**src/rtl/pipe_e_pkg.sv**
```systemverilog
// Shared Y86 encodings and the E-stage register bundle used by the decode-to-execute pipeline register.
package pipe_e_pkg;

  localparam int BYTE = 8;
  localparam int WORD = 32;

  localparam logic [BYTE-1:0] INOP    = 8'h01;
  localparam logic [BYTE-1:0] IIRMOVL = 8'h03;
  localparam logic [BYTE-1:0] IMRMOVL = 8'h05;
  localparam logic [BYTE-1:0] IOPL    = 8'h06;
  localparam logic [BYTE-1:0] IPOPL   = 8'h0B;
  localparam logic [BYTE-1:0] FNONE   = 8'h00;
  localparam logic [BYTE-1:0] SBUB    = 8'h00;
  localparam logic [BYTE-1:0] SAOK    = 8'h01;
  localparam logic [BYTE-1:0] RNONE   = 8'h0F;

  typedef struct packed {
    logic [BYTE-1:0] stat;
    logic [BYTE-1:0] icode;
    logic [BYTE-1:0] ifun;
    logic [WORD-1:0] val_c;
    logic [WORD-1:0] val_a;
    logic [WORD-1:0] val_b;
    logic [BYTE-1:0] dst_e;
    logic [BYTE-1:0] dst_m;
    logic [BYTE-1:0] src_a;
    logic [BYTE-1:0] src_b;
  } e_regs_t;

  // A bubble is a nop that writes no register, so it can never create a hazard.
  function automatic e_regs_t bubble_regs();
    e_regs_t r;
    r.stat  = SBUB;
    r.icode = INOP;
    r.ifun  = FNONE;
    r.val_c = '0;
    r.val_a = '0;
    r.val_b = '0;
    r.dst_e = RNONE;
    r.dst_m = RNONE;
    r.src_a = RNONE;
    r.src_b = RNONE;
    return r;
  endfunction

endpackage

```
**src/rtl/pipe_e_if.sv**
```systemverilog
// Decode-to-execute bus: D/d fields and control in, E fields, hazard flag and bubble count out.
interface pipe_e_if #(parameter int CNT_W = 32);
  import pipe_e_pkg::*;

  logic            E_stall;
  logic            E_bubble_req;
  logic [BYTE-1:0] D_stat;
  logic [BYTE-1:0] D_icode;
  logic [BYTE-1:0] D_ifun;
  logic [WORD-1:0] D_valC;
  logic [WORD-1:0] d_valA;
  logic [WORD-1:0] d_valB;
  logic [BYTE-1:0] d_dstE;
  logic [BYTE-1:0] d_dstM;
  logic [BYTE-1:0] d_srcA;
  logic [BYTE-1:0] d_srcB;

  logic [BYTE-1:0] E_stat;
  logic [BYTE-1:0] E_icode;
  logic [BYTE-1:0] E_ifun;
  logic [WORD-1:0] E_valC;
  logic [WORD-1:0] E_valA;
  logic [WORD-1:0] E_valB;
  logic [BYTE-1:0] E_dstE;
  logic [BYTE-1:0] E_dstM;
  logic [BYTE-1:0] E_srcA;
  logic [BYTE-1:0] E_srcB;
  logic            load_use;
  logic [CNT_W-1:0] bubble_cnt;

  modport master (
    output E_stall, E_bubble_req, D_stat, D_icode, D_ifun, D_valC,
           d_valA, d_valB, d_dstE, d_dstM, d_srcA, d_srcB,
    input  E_stat, E_icode, E_ifun, E_valC, E_valA, E_valB,
           E_dstE, E_dstM, E_srcA, E_srcB, load_use, bubble_cnt
  );

  modport slave (
    input  E_stall, E_bubble_req, D_stat, D_icode, D_ifun, D_valC,
           d_valA, d_valB, d_dstE, d_dstM, d_srcA, d_srcB,
    output E_stat, E_icode, E_ifun, E_valC, E_valA, E_valB,
           E_dstE, E_dstM, E_srcA, E_srcB, load_use, bubble_cnt
  );
endinterface

```
**src/rtl/pipe_e_hazard_ld.sv**
```systemverilog
// Load/use hazard detect: a load in E whose destination is read by the instruction in D.
module pipe_e_hazard_ld
  import pipe_e_pkg::*;
(
  input  logic [BYTE-1:0] E_icode,
  input  logic [BYTE-1:0] E_dstM,
  input  logic [BYTE-1:0] d_srcA,
  input  logic [BYTE-1:0] d_srcB,
  output logic            load_use
);

  logic is_load;

  assign is_load  = (E_icode == IMRMOVL) || (E_icode == IPOPL);
  assign load_use = is_load && (E_dstM != RNONE) &&
                    ((E_dstM == d_srcA) || (E_dstM == d_srcB));

endmodule

```
**src/rtl/pipe_e.sv**
```systemverilog
// E-stage pipeline register with stall/bubble control, load/use detection and a saturating bubble counter.
module pipe_e
  import pipe_e_pkg::*;
#(
  parameter int CNT_W = 32
) (
  input logic    clk,
  input logic    rst,
  pipe_e_if.slave bus
);

  e_regs_t        e_q;
  e_regs_t        d_in;
  logic [CNT_W-1:0] cnt_q;
  logic           load_use;
  logic           bub;

  assign d_in = '{stat:  bus.D_stat,  icode: bus.D_icode, ifun:  bus.D_ifun,
                  val_c: bus.D_valC,  val_a: bus.d_valA,  val_b: bus.d_valB,
                  dst_e: bus.d_dstE,  dst_m: bus.d_dstM,
                  src_a: bus.d_srcA,  src_b: bus.d_srcB};

  pipe_e_hazard_ld u_hazard_ld (
    .E_icode  (e_q.icode),
    .E_dstM   (e_q.dst_m),
    .d_srcA   (bus.d_srcA),
    .d_srcB   (bus.d_srcB),
    .load_use (load_use)
  );

  assign bub = bus.E_bubble_req | load_use;

  // Stall outranks bubble: a held load keeps its hazard alive until the stall drops.
  always_ff @(posedge clk or posedge rst) begin
    if (rst) begin
      e_q   <= bubble_regs();
      cnt_q <= '0;
    end else if (!bus.E_stall) begin
      if (bub) begin
        e_q <= bubble_regs();
        if (cnt_q != {CNT_W{1'b1}}) cnt_q <= cnt_q + CNT_W'(1);
      end else begin
        e_q <= d_in;
      end
    end
  end

  assign bus.E_stat     = e_q.stat;
  assign bus.E_icode    = e_q.icode;
  assign bus.E_ifun     = e_q.ifun;
  assign bus.E_valC     = e_q.val_c;
  assign bus.E_valA     = e_q.val_a;
  assign bus.E_valB     = e_q.val_b;
  assign bus.E_dstE     = e_q.dst_e;
  assign bus.E_dstM     = e_q.dst_m;
  assign bus.E_srcA     = e_q.src_a;
  assign bus.E_srcB     = e_q.src_b;
  assign bus.load_use   = load_use;
  assign bus.bubble_cnt = cnt_q;

endmodule
```
**src/flat_wrapper.sv**
```systemverilog
// flat-port wrapper written by rule: the top's interface ports become plain ports
module pipe_e_flat import pipe_e_pkg::*;
#(
  parameter int CNT_W = 32
)
  (clk, rst, bus_E_stall, bus_E_bubble_req, bus_D_stat, bus_D_icode, bus_D_ifun, bus_D_valC, bus_d_valA, bus_d_valB, bus_d_dstE, bus_d_dstM, bus_d_srcA, bus_d_srcB, bus_E_stat, bus_E_icode, bus_E_ifun, bus_E_valC, bus_E_valA, bus_E_valB, bus_E_dstE, bus_E_dstM, bus_E_srcA, bus_E_srcB, bus_load_use, bus_bubble_cnt);
  pipe_e_if #(.CNT_W(CNT_W)) bus_i ();
  input logic clk;
  input logic rst;
  input wire logic [$bits(bus_i.E_stall)-1:0] bus_E_stall;
  input wire logic [$bits(bus_i.E_bubble_req)-1:0] bus_E_bubble_req;
  input wire logic [$bits(bus_i.D_stat)-1:0] bus_D_stat;
  input wire logic [$bits(bus_i.D_icode)-1:0] bus_D_icode;
  input wire logic [$bits(bus_i.D_ifun)-1:0] bus_D_ifun;
  input wire logic [$bits(bus_i.D_valC)-1:0] bus_D_valC;
  input wire logic [$bits(bus_i.d_valA)-1:0] bus_d_valA;
  input wire logic [$bits(bus_i.d_valB)-1:0] bus_d_valB;
  input wire logic [$bits(bus_i.d_dstE)-1:0] bus_d_dstE;
  input wire logic [$bits(bus_i.d_dstM)-1:0] bus_d_dstM;
  input wire logic [$bits(bus_i.d_srcA)-1:0] bus_d_srcA;
  input wire logic [$bits(bus_i.d_srcB)-1:0] bus_d_srcB;
  output wire logic [$bits(bus_i.E_stat)-1:0] bus_E_stat;
  output wire logic [$bits(bus_i.E_icode)-1:0] bus_E_icode;
  output wire logic [$bits(bus_i.E_ifun)-1:0] bus_E_ifun;
  output wire logic [$bits(bus_i.E_valC)-1:0] bus_E_valC;
  output wire logic [$bits(bus_i.E_valA)-1:0] bus_E_valA;
  output wire logic [$bits(bus_i.E_valB)-1:0] bus_E_valB;
  output wire logic [$bits(bus_i.E_dstE)-1:0] bus_E_dstE;
  output wire logic [$bits(bus_i.E_dstM)-1:0] bus_E_dstM;
  output wire logic [$bits(bus_i.E_srcA)-1:0] bus_E_srcA;
  output wire logic [$bits(bus_i.E_srcB)-1:0] bus_E_srcB;
  output wire logic [$bits(bus_i.load_use)-1:0] bus_load_use;
  output wire logic [$bits(bus_i.bubble_cnt)-1:0] bus_bubble_cnt;
  assign bus_i.E_stall = bus_E_stall;
  assign bus_i.E_bubble_req = bus_E_bubble_req;
  assign bus_i.D_stat = bus_D_stat;
  assign bus_i.D_icode = bus_D_icode;
  assign bus_i.D_ifun = bus_D_ifun;
  assign bus_i.D_valC = bus_D_valC;
  assign bus_i.d_valA = bus_d_valA;
  assign bus_i.d_valB = bus_d_valB;
  assign bus_i.d_dstE = bus_d_dstE;
  assign bus_i.d_dstM = bus_d_dstM;
  assign bus_i.d_srcA = bus_d_srcA;
  assign bus_i.d_srcB = bus_d_srcB;
  assign bus_E_stat = bus_i.E_stat;
  assign bus_E_icode = bus_i.E_icode;
  assign bus_E_ifun = bus_i.E_ifun;
  assign bus_E_valC = bus_i.E_valC;
  assign bus_E_valA = bus_i.E_valA;
  assign bus_E_valB = bus_i.E_valB;
  assign bus_E_dstE = bus_i.E_dstE;
  assign bus_E_dstM = bus_i.E_dstM;
  assign bus_E_srcA = bus_i.E_srcA;
  assign bus_E_srcB = bus_i.E_srcB;
  assign bus_load_use = bus_i.load_use;
  assign bus_bubble_cnt = bus_i.bubble_cnt;
  pipe_e #(.CNT_W(CNT_W)) u_core (.clk(clk), .rst(rst), .bus(bus_i));
endmodule
```
**config.mk**
```make
export PLATFORM = asap7
export DESIGN_NAME = pipe_e_flat
export DESIGN_NICKNAME = d
export VERILOG_FILES = /design/src/rtl/pipe_e_pkg.sv /design/src/rtl/pipe_e_if.sv /design/src/rtl/pipe_e_hazard_ld.sv /design/src/rtl/pipe_e.sv /design/src/flat_wrapper.sv
export SDC_FILE = /design/constraint.sdc
export NUM_CORES = 1
export LEC_CHECK = 0
export ABC_AREA = 0
export BUFFER_PORTS_ARGS = -buffer_cell BUFx2_ASAP7_75t_R
export CELL_PAD_IN_SITES_DETAIL_PLACEMENT = 1
export CELL_PAD_IN_SITES_GLOBAL_PLACEMENT = 1
export CORE_UTILIZATION = 31
export CORNER = BC
export DETAILED_ROUTE_END_ITERATION = 10
export PLACE_DENSITY_LB_ADDON = 0.05
export SYNTH_ARGS = -nofsm -noshare
export SYNTH_HDL_FRONTEND = slang
export SYNTH_HIERARCHICAL = 1
export SYNTH_MINIMUM_KEEP_SIZE = 0
export SYNTH_SLANG_ARGS = --single-unit
```
**constraint.sdc**
```tcl
# times in ps, capacitances in fF
create_clock -name clk -period 1550 [get_ports clk]
set_input_delay 155 -clock clk [delete_from_list [all_inputs] [get_ports clk]]
set_output_delay 155 -clock clk [all_outputs]
set_load 5 [all_outputs]
```
==> results of run 1 <==
==> Yosys cell counts <==
cell type	count	area (µm²)
AO22x2	1	0.1458
BUFx2	37	2.697
AND2x2	3	0.2624
AND5x2	1	0.2916
AOI22x1	17	2.479
OR5x1	11	1.283
AO22x1	135	17.71
AND4x1	5	0.5103
OR2x2	2	0.1750
AO21x1	1	0.08748
OR3x4	1	0.1312
OR4x2	2	0.2333
TIEHIx1	1	0.04374
NOR3x1	2	0.3208
DFFASRHQNx1	184	69.75
OR3x1	19	1.662
AO211x2	1	0.2333
INVx1	209	9.142
NOR2x1	5	0.4374
OAI21x1	3	0.3499
XNOR2x1	13	2.274
XNOR2x2	32	5.132
AND3x1	1	0.08748
OR4x1	21	2.143
==> area by class of cell <==
class	count	area (µm²)
Clock inverter	10	0.8165
Clock buffer	22	4.097
Fill cell	2385	215.3
Timing Repair Buffer	344	25.43
Tap cell	142	4.141
Sequential cell	184	69.75
Inverter	209	9.171
Tie cell	184	8.048
Multi-Input combinational cell	276	35.95
==> worst paths after layout <==
path	end	startpoint	slack, ps
worst max-delay path	u_core/bus.E_valC[4]$_DFFE_PP0N_	bus_d_srcB[3]	1096
worst min-delay path	u_core/bus.E_srcA[3]$_DFFE_PP1N_	u_core/bus.E_srcA[3]$_DFFE_PP1N_	39
worst max register to register	u_core/bus.E_valC[4]$_DFFE_PP0N_	u_core/bus.E_dstM[2]$_DFFE_PP1N_	1117
worst min register to register	u_core/bus.E_srcA[3]$_DFFE_PP1N_	u_core/bus.E_srcA[3]$_DFFE_PP1N_	39
max in group asynchronous	u_core/bus.E_dstM[0]$_DFFE_PP1N_	rst	1244
min in group asynchronous	u_core/bus.E_valA[0]$_DFFE_PP0N_	rst	101
==> metal layers <==
layer / up-vias / GRT usage (%)
M1: 3129 / -
M2: 4638 / 18.02
M3: 536 / 14.40
M4: 235 / 5.459
M5: 0 / 5.224
M6: 0 / 0
M7: - / 0
==> kinds of logic (layout without fill, tap and decap cells) <==
group           count (synthesis)  after routing  share of synthesized area (%)
compound gates                158            158                          17.87
flops                         184            184                          59.32
simple gates                   73             73                          6.410
buf+inv                       246            585                          10.07
other cells                     1            184                        0.03720
xor+xnor                       45             45                          6.299
==> cell usage in the layout (no fill, tap or decap), types with 2 or more instances in the layout <==
cell and instances:
AO22x1 135, INVx3 7, OR4x2 2, INVx4 2, OR3x1 19, AND4x1 5, TIEHIx1 184, OR5x1 11
DFFASRHQNx1 184, OAI21x1 3, NOR3x1 2, XNOR2x2 32, OR4x1 21, BUFx2 342, BUFx3 2, AOI22x1 17
INVx1 208, XNOR2x1 13, INVx5 2, NOR2x1 5, OR2x2 2, AND2x2 3, BUFx10 16, BUFx8 2
==> sequential cells by signal (all words and copies together) (netlist names) <==
register,count
u_core/bus.E_stat,8
u_core/bus.E_valC,32
u_core/bus.E_dstE,8
u_core/bus.E_ifun,8
u_core/bus.E_icode,8
u_core/bus.E_srcB,8
u_core/bus.E_valA,32
u_core/bus.bubble_cnt,32
u_core/bus.E_srcA,8
u_core/bus.E_valB,32
u_core/bus.E_dstM,8
==> power by group <==
group	internal (mW)	total (mW)	switching, mW
combinational	0.0419	0.108	0.0662
sequential	0.151	0.160	0.00920
clock	0.0765	0.145	0.0690
==> stage by stage <==
step	hold WS (ps)	instance area [µm²]	utilization (%)	setup slack, ps
2_1_floorplan	37.26	125.6	-	899.9
3_3_place_gp	38.49	152.2	40.83	1057
3_5_place_dp	38.65	152.2	40.83	1054
4_1_cts	38.97	157.1	42.15	1115
5_1_grt	39.95	157.4	42.24	1078
6_report	38.70	157.4	42.24	1096
==> impl_metrics.ini, run 1 <==
[run_status]
status = finished clean

[clock_tree]
clk_pin_slew_worst_paths_ps = 14
cts_tree = built
cts_max_level = 4
post-cts-setup-buffer-count = 0
clockBufferDepth = 2
insertion_delay_ps = 67
cts_resized = 0
cts_hold_buf = 0
clock-sinks = 184
numCtsBuffers = 17
cts_root_buf = BUFx4

[logic_synthesis]
synthCells = 707
ys_seq_elements = 184
ys_seq_area_share_pct = 59.32
ys_warn_count = 34
netlist_area_um2 = 117.6
avgSynthCellArea_um2 = 0.1663
ys_types = 24

[critical_path]
crit_buf_inv = 2
critical_path_class = input port to register
crit_cells = 9
cpPeakStageDelay_ps = 69
crit_required_ps = 1605
crit_path_max_fanout = 86
worstRegToRegCells = 9
slowest_stage = AND2x2
cp-end-kind = register
cp_top_family = simple AND/OR/NAND/NOR gates
arrival_ps = 509
cp_cell_sequence = BUFx2 > XNOR2x1 > AND4x1 > AO22x2 > AND5x2 > NOR2x1 > AND2x2 > BUFx3 > AO22x1
start_kind = input port

[detailed_routing]
drt_pass1_iterations = 4
m3_length_um = 1314
wl_per_cell_um = 2.370
ant_nets = 0
routed-wl-m4_um = 423
route.detailed.drc = 0
drt_first_iter_violations = 155
m2_length_um = 1204
dr_total_vias = 8538
routed_wl_um = 3249
top_layer_used = M5
via_per_inst = 6.228

[floorplanning]
pin_count = 341
die_area_um2 = 461.2
die_h_um = 21.48
die_x_um = 21.48
start_util_pct = 31.55
rows = 71
core_um2 = 372.7

[sta]
tightestPinTransition_ps = 209.2
slew_violations = 0
fin_skew_ps = 4.815
slew_headroom_pct = 34.61
fin_crit_ps = 453.7
final_min_period_over_clock_period_pct = 29.27
rsz0062_at_grt = false
fin_tns_setup_ps = 0
fmax_mhz = 2204
setup_viol = 0
hold_viol = 0

[global_route]
grt_pass1_vias = 8354
grt_pass1_wl_um = 4855
grt_overflow_total = 0
grt_max_degree = 98
track_usage_pct = 8.575

[final_layout]
nets = 1372
final_cells = 1371
area_delta_synth_final_pct = 33.86
drive_gt1_share_pct = 34.17
n_antenna_cell = 0

[power]
finalPower_mw = 0.4138
peakVddDrop_v = 0.0009811
leakagePower_nw = 64.88
p_per_area_nw_per_um2 = 2629

[placed_design]
gp_congestion = 0.5658
dp_hpwl_um = 2383
port_buffers = 340
dp.cells = 1338

[run]
max_cap_violations = 0

[worst_hold_path]
min_path_cells = 1
hold_class = register to register
Power figures use the tool's default switching activity.
==> run 2, diff against run 1 <==
==> constraint.sdc (replaced) <==
# times in ps, capacitances in fF
create_clock -name clk -period 420 [get_ports clk]
set_input_delay 42 -clock clk [delete_from_list [all_inputs] [get_ports clk]]
set_output_delay 42 -clock clk [all_outputs]
set_load 5 [all_outputs]
==> impl_metrics.ini, run 2 (synthesis results as in run 1) <==
[clock_tree]
cts_root_buf = BUFx4
insertion_delay_ps = 64
clk_pin_slew_worst_paths_ps = 13
clock-sinks = 184
cts_resized = 0
clockBufferDepth = 2
cts_max_level = 4
cts_tree = built
numCtsBuffers = 17

[global_route]
grt_max_degree = 90
grt_pass1_vias = 9660
track_usage_pct = 9.228
grt_pass1_wl_um = 5336
grt_overflow_total = 0

[final_layout]
multiInputGateArea_um2 = 35.95
drive_gt1_share_pct = 46.60
area_delta_synth_final_pct = 52.32
layout_common_cells = BUFx2, INVx1, DFFASRHQNx1, TIEHIx1, AO22x1
mostFrequentLayoutCell = BUFx2
seqCellArea_um2 = 69.75
final_cells = 1657
nets = 1659
fill_cells = 2579
n_antenna_cell = 0

[floorplanning]
start_util_pct = 31.55
rows = 71
die_area_um2 = 461.2
core_um2 = 372.7
pin_count = 341
die_x_um = 21.48
die_h_um = 21.48

[power]
p_per_area_nw_per_um2 = 9124
leakagePower_nw = 78.29
peakVddDrop_v = 0.003594

[worst_hold_path]
min_path_cells = 3
hold_class = input port to register

[detailed_routing]
dr_total_vias = 9900
routed-wl-m4_um = 387
routed_wl_um = 3531
drt_pass1_iterations = 2
m3_length_um = 1586
drt_first_iter_violations = 185
ant_nets = 0
via_per_inst = 5.975
route.detailed.drc = 0
wl_per_cell_um = 2.131
m2_length_um = 1366

[sta]
hold_viol = 0
final_min_period_over_clock_period_pct = 75.77
slew_headroom_pct = 42.01
fmax_mhz = 3143
tightestPinTransition_ps = 185.6
setup_viol = 0
rsz0062_at_grt = false
fin_skew_ps = 4.149
fin_tns_setup_ps = 0
fin_crit_ps = 318.2
slew_violations = 0

[critical_path]
crit_path_max_fanout = 5
r2r_slack_ps = 102
worstRegToRegCells = 10
critical_path_class = register to register
cp-end-kind = register
start_kind = register
arrival_ps = 367
crit_required_ps = 469

[placed_design]
dp_hpwl_um = 2435
port_buffers = 340
gp_congestion = 0.5504
dp.cells = 1344

[run_status]
status = finished clean

[run]
max_cap_violations = 0
-- run 2: cell count changes in the layout (fill, tap and decap cells not counted) --
cell,change
BUFx12,+2
INVx5,-1
BUFx3,+3
BUFx8,+3
BUFx2,+281
INVx3,-5
BUFx6f,+3
-- run 2: per-layer routing --
| metal | vias to the layer above | part of all wire (%) | track usage, % |
|---|---|---|---|
| M2 | 5410 | 39 | 20.42 |
| M6 | 0 | 0 | 0 |
| M5 | 2 | 5.4 | 3.282 |
| M1 | 3704 | - | - |
| M7 | - | 0 | 0 |
| M4 | 190 | 11 | 4.713 |
| M3 | 594 | 45 | 17.29 |
-- run 2: area by class of cell --
cell class	count	area share (%)
sequential	184	38.94
tap	142	2.312
multi-input combinational	276	20.07
clock inverter	4	0.1872
inverter	209	5.128
clock buffer	27	2.841
tie	184	4.493
timing repair buffer	631	26.02
-- run 2: timing repair --
action	in CTS	in global routing
hold buffers	267	14
endpoints found under the hold margin	158	26
setup buffers	0	0
-- run 2: critical path, stage by stage, from the launching register on --
cell and delay, ps:
DFFASRHQNx1 46, INVx1 23, XNOR2x1 21, AND4x1 23, AO22x2 18, AND5x2 31
NOR2x1 15, OR4x1 29, OR5x1 44, OR4x1 30, XNOR2x2 21
-- run 2: path summary, 6_finish.rpt --
check	startpoint	to
min in group asynchronous	rst	u_core/bus.E_valC[16]$_DFFE_PP0N_
worst max-delay path	u_core/bus.E_dstM[0]$_DFFE_PP1N_	u_core/bus.bubble_cnt[22]$_DFFE_PP0P_
worst min register to register	u_core/bus.E_dstE[2]$_DFFE_PP1N_	u_core/bus.E_dstE[2]$_DFFE_PP1N_
worst min-delay path	bus_d_valB[30]	u_core/bus.E_valB[30]$_DFFE_PP0N_
max in group asynchronous	rst	u_core/bus.E_ifun[0]$_DFFE_PP0N_
worst max register to register	u_core/bus.E_dstM[0]$_DFFE_PP1N_	u_core/bus.bubble_cnt[22]$_DFFE_PP0P_
-- run 2: through the flow --
| step | total power, mW | hold slack (ps) | setup WS (ps) | instance area, µm² | utilization (%) |
|---|---|---|---|---|---|
| finish | 1.634 | 3.825 | 101.8 | 179.1 | 48.06 |
| global route | 1.687 | 0.2107 | 90.93 | 179.1 | 48.06 |
| CTS | 1.643 | 0.02704 | 99.96 | 177.8 | 47.70 |
| detailed placement | 1.005 | 38.66 | 104.7 | 152.9 | 41.03 |
| global placement | 1.004 | 38.39 | 108.1 | 152.9 | 41.03 |
| floorplan | 0.8742 | 37.26 | 94.83 | 125.6 | - |
-- run 2: where the power goes --
group	leakage (nW)	internal, mW	total (mW)	switching, mW
registers	20.5	0.557	0.591	0.0338
clock network	4.98	0.337	0.582	0.245
logic	52.8	0.198	0.461	0.263
total	78.3	1.09	1.63	0.542
==> run 3, diff against run 2 <==
==> constraint.sdc (replaced) <==
# times in ps, capacitances in fF
create_clock -name clk -period 255 [get_ports clk]
set_input_delay 25.5 -clock clk [delete_from_list [all_inputs] [get_ports clk]]
set_output_delay 25.5 -clock clk [all_outputs]
set_load 5 [all_outputs]
==> impl_metrics.ini, run 3 (synthesis results as in run 1) <==
[run_status]
status = finished with violations
violations = setup timing

[sta]
slew_violations = 0
fmax_mhz = 3491
hold_viol = 0
fin_skew_ps = 4.621
rsz0062_at_grt = true
slew_headroom_pct = 37.55
fin_crit_ps = 286.5
setup_viol = 178
tightestPinTransition_ps = 199.8
final_min_period_over_clock_period_pct = 112.3
worst_slack_ps = -31.46

[global_route]
grt_overflow_total = 0
grt_pass1_wl_um = 5554
track_usage_pct = 9.623
grt_pass1_vias = 10100
grt_max_degree = 82

[critical_path]
cpPeakStageDelay_ps = 46
critical_path_class = register to register
crit_path_max_fanout = 5
arrival_ps = 337
crit_buf_inv = 1
cp_top_family = simple AND/OR/NAND/NOR gates
reg2reg_from = u_core/bus.E_dstM[1]$_DFFE_PP1N_
cp-end-kind = register
start_kind = register
startpoint = u_core/bus.E_dstM[1]$_DFFE_PP1N_
slowest_stage = DFFASRHQNx1
cp_cell_sequence = INVx2 > XNOR2x2 > AND4x1 > AO22x2 > AND5x2 > NOR2x2 > OR4x1 > OR5x1 > OR4x1 > XNOR2x2
crit_required_ps = 306

[floorplanning]
die_area_um2 = 461.2
die_x_um = 21.48
rows = 71
core_um2 = 372.7
die_h_um = 21.48
pin_count = 341
start_util_pct = 31.55

[final_layout]
layout_common_cells = BUFx2, INVx1, DFFASRHQNx1, TIEHIx1, AO22x1
final_area_um2 = 200.5
mostFrequentLayoutCell = BUFx2
final_cells = 1894
fin_util_pct = 53.80
area_delta_synth_final_pct = 70.49
n_antenna_cell = 0
drive_gt1_share_pct = 56.91
nets = 1895

[power]
p_per_area_nw_per_um2 = 14160
peakVddDrop_v = 0.004997
leakagePower_nw = 95.38

[detailed_routing]
via_per_inst = 5.986
drt_pass1_iterations = 3
drt_first_iter_violations = 156
wl_per_cell_um = 2.209
routed_wl_um = 4183
route.detailed.drc = 0
ant_nets = 0
dr_total_vias = 11340

[run]
max_cap_violations = 0

[clock_tree]
numCtsBuffers = 17
cts_tree = built
cts_max_level = 4
clk_pin_slew_worst_paths_ps = 15
insertion_delay_ps = 66
cts_root_buf = BUFx4
clockBufferDepth = 2
clock-sinks = 184

[placed_design]
place_area_um2 = 156.5
dp.cells = 1380
gp_congestion = 0.5522
dp_hpwl_um = 2522
port_buffers = 340

[worst_hold_path]
min_from = bus_d_dstM[3]
hold_class = input port to register
==> run 3: cell types whose count changed in the layout (fill, tap and decap cells not counted), moves of 2 or more <==
cell	before	now
BUFx2	623	797
AO22x1	135	92
AO22x2	1	44
BUFx3	5	43
BUFx12f	0	10
BUFx6f	4	14
INVx1	208	199
INVx2	0	6
INVx3	2	8
BUFx8	5	3
INVx5	1	3
NOR2x1	5	3
NOR2x2	0	2
==> run 3: layout make-up <==
cell class,instances,area [µm²]
clock buffer,24,4.826
clock inverter,8,0.6707
fill,2796,172.2
inverter,209,9.360
multi-input combinational,278,37.03
sequential,184,69.75
tap,142,4.141
tie,184,8.048
timing repair buffer,865,66.65
==> run 3: what timing repair did <==
| action | in CTS | in global routing |
|---|---|---|
| hold endpoints to repair | 195 | 170 |
| cloned | 6 | 2 |
| pin swaps | 17 | 7 |
| hold buffers | 288 | 169 |
| endpoints found under the setup margin | 183 | 185 |
| resized for setup | 36 | 43 |
| setup buffers | 12 | 5 |
==> run 3: worst min-delay path, cell delays in order <==
cell     delay [ps]
BUFx2            11
BUFx2            12
BUFx2            12
INVx1             4
BUFx2            12
AOI22x1           7
==> run 3: stage by stage <==
step | setup TNS, ps | setup slack (ps) | power (mW) | hold WS [ps]
after floorplan | -1762 | -43.22 | 1.441 | 27.28
final | -3281 | -31.46 | 2.839 | 6.285
after CTS | -2933 | -33.93 | 2.773 | -27.72
after global placement | -3480 | -31.84 | 1.681 | 38.47
after detailed placement | -3874 | -33.50 | 1.682 | 38.94
after global routing | -4880 | -39.80 | 2.929 | 2.378
==> run 3: path summary, 6_finish.rpt <==
check | end | slack [ps] | depth (start not counted)
max reg2reg | u_core/bus.bubble_cnt[22]$_DFFE_PP0P_ | -31 | 10
max | u_core/bus.bubble_cnt[22]$_DFFE_PP0P_ | -31 | 10
min reg2reg | u_core/bus.E_dstE[0]$_DFFE_PP1N_ | 39 | 1
min in group asynchronous | u_core/bus.bubble_cnt[8]$_DFFE_PP0P_ | 9 | 5
min | u_core/bus.E_dstM[3]$_DFFE_PP1N_ | 6 | 6
max in group asynchronous | u_core/bus.E_valA[29]$_DFFE_PP0N_ | 150 | 6
==> run 3: where the power goes <==
group | internal, mW | leakage [nW] | switching [mW]
combinational | 0.421 | 69.8 | 0.479
sequential | 0.917 | 20.5 | 0.0544
clock | 0.546 | 5.07 | 0.421
total | 1.88 | 95.4 | 0.955
==> run 3: routing by layer <==
metal	track usage (%)	part of all wire, %	wire length, µm	vias to the layer above
M7	0	0	0	-
M6	0	0	0	0
M5	3.432	4.8	200	0
M4	4.602	10	432	197
M3	18.39	49	2029	720
M2	21.15	36	1520	6240
M1	-	-	-	4180
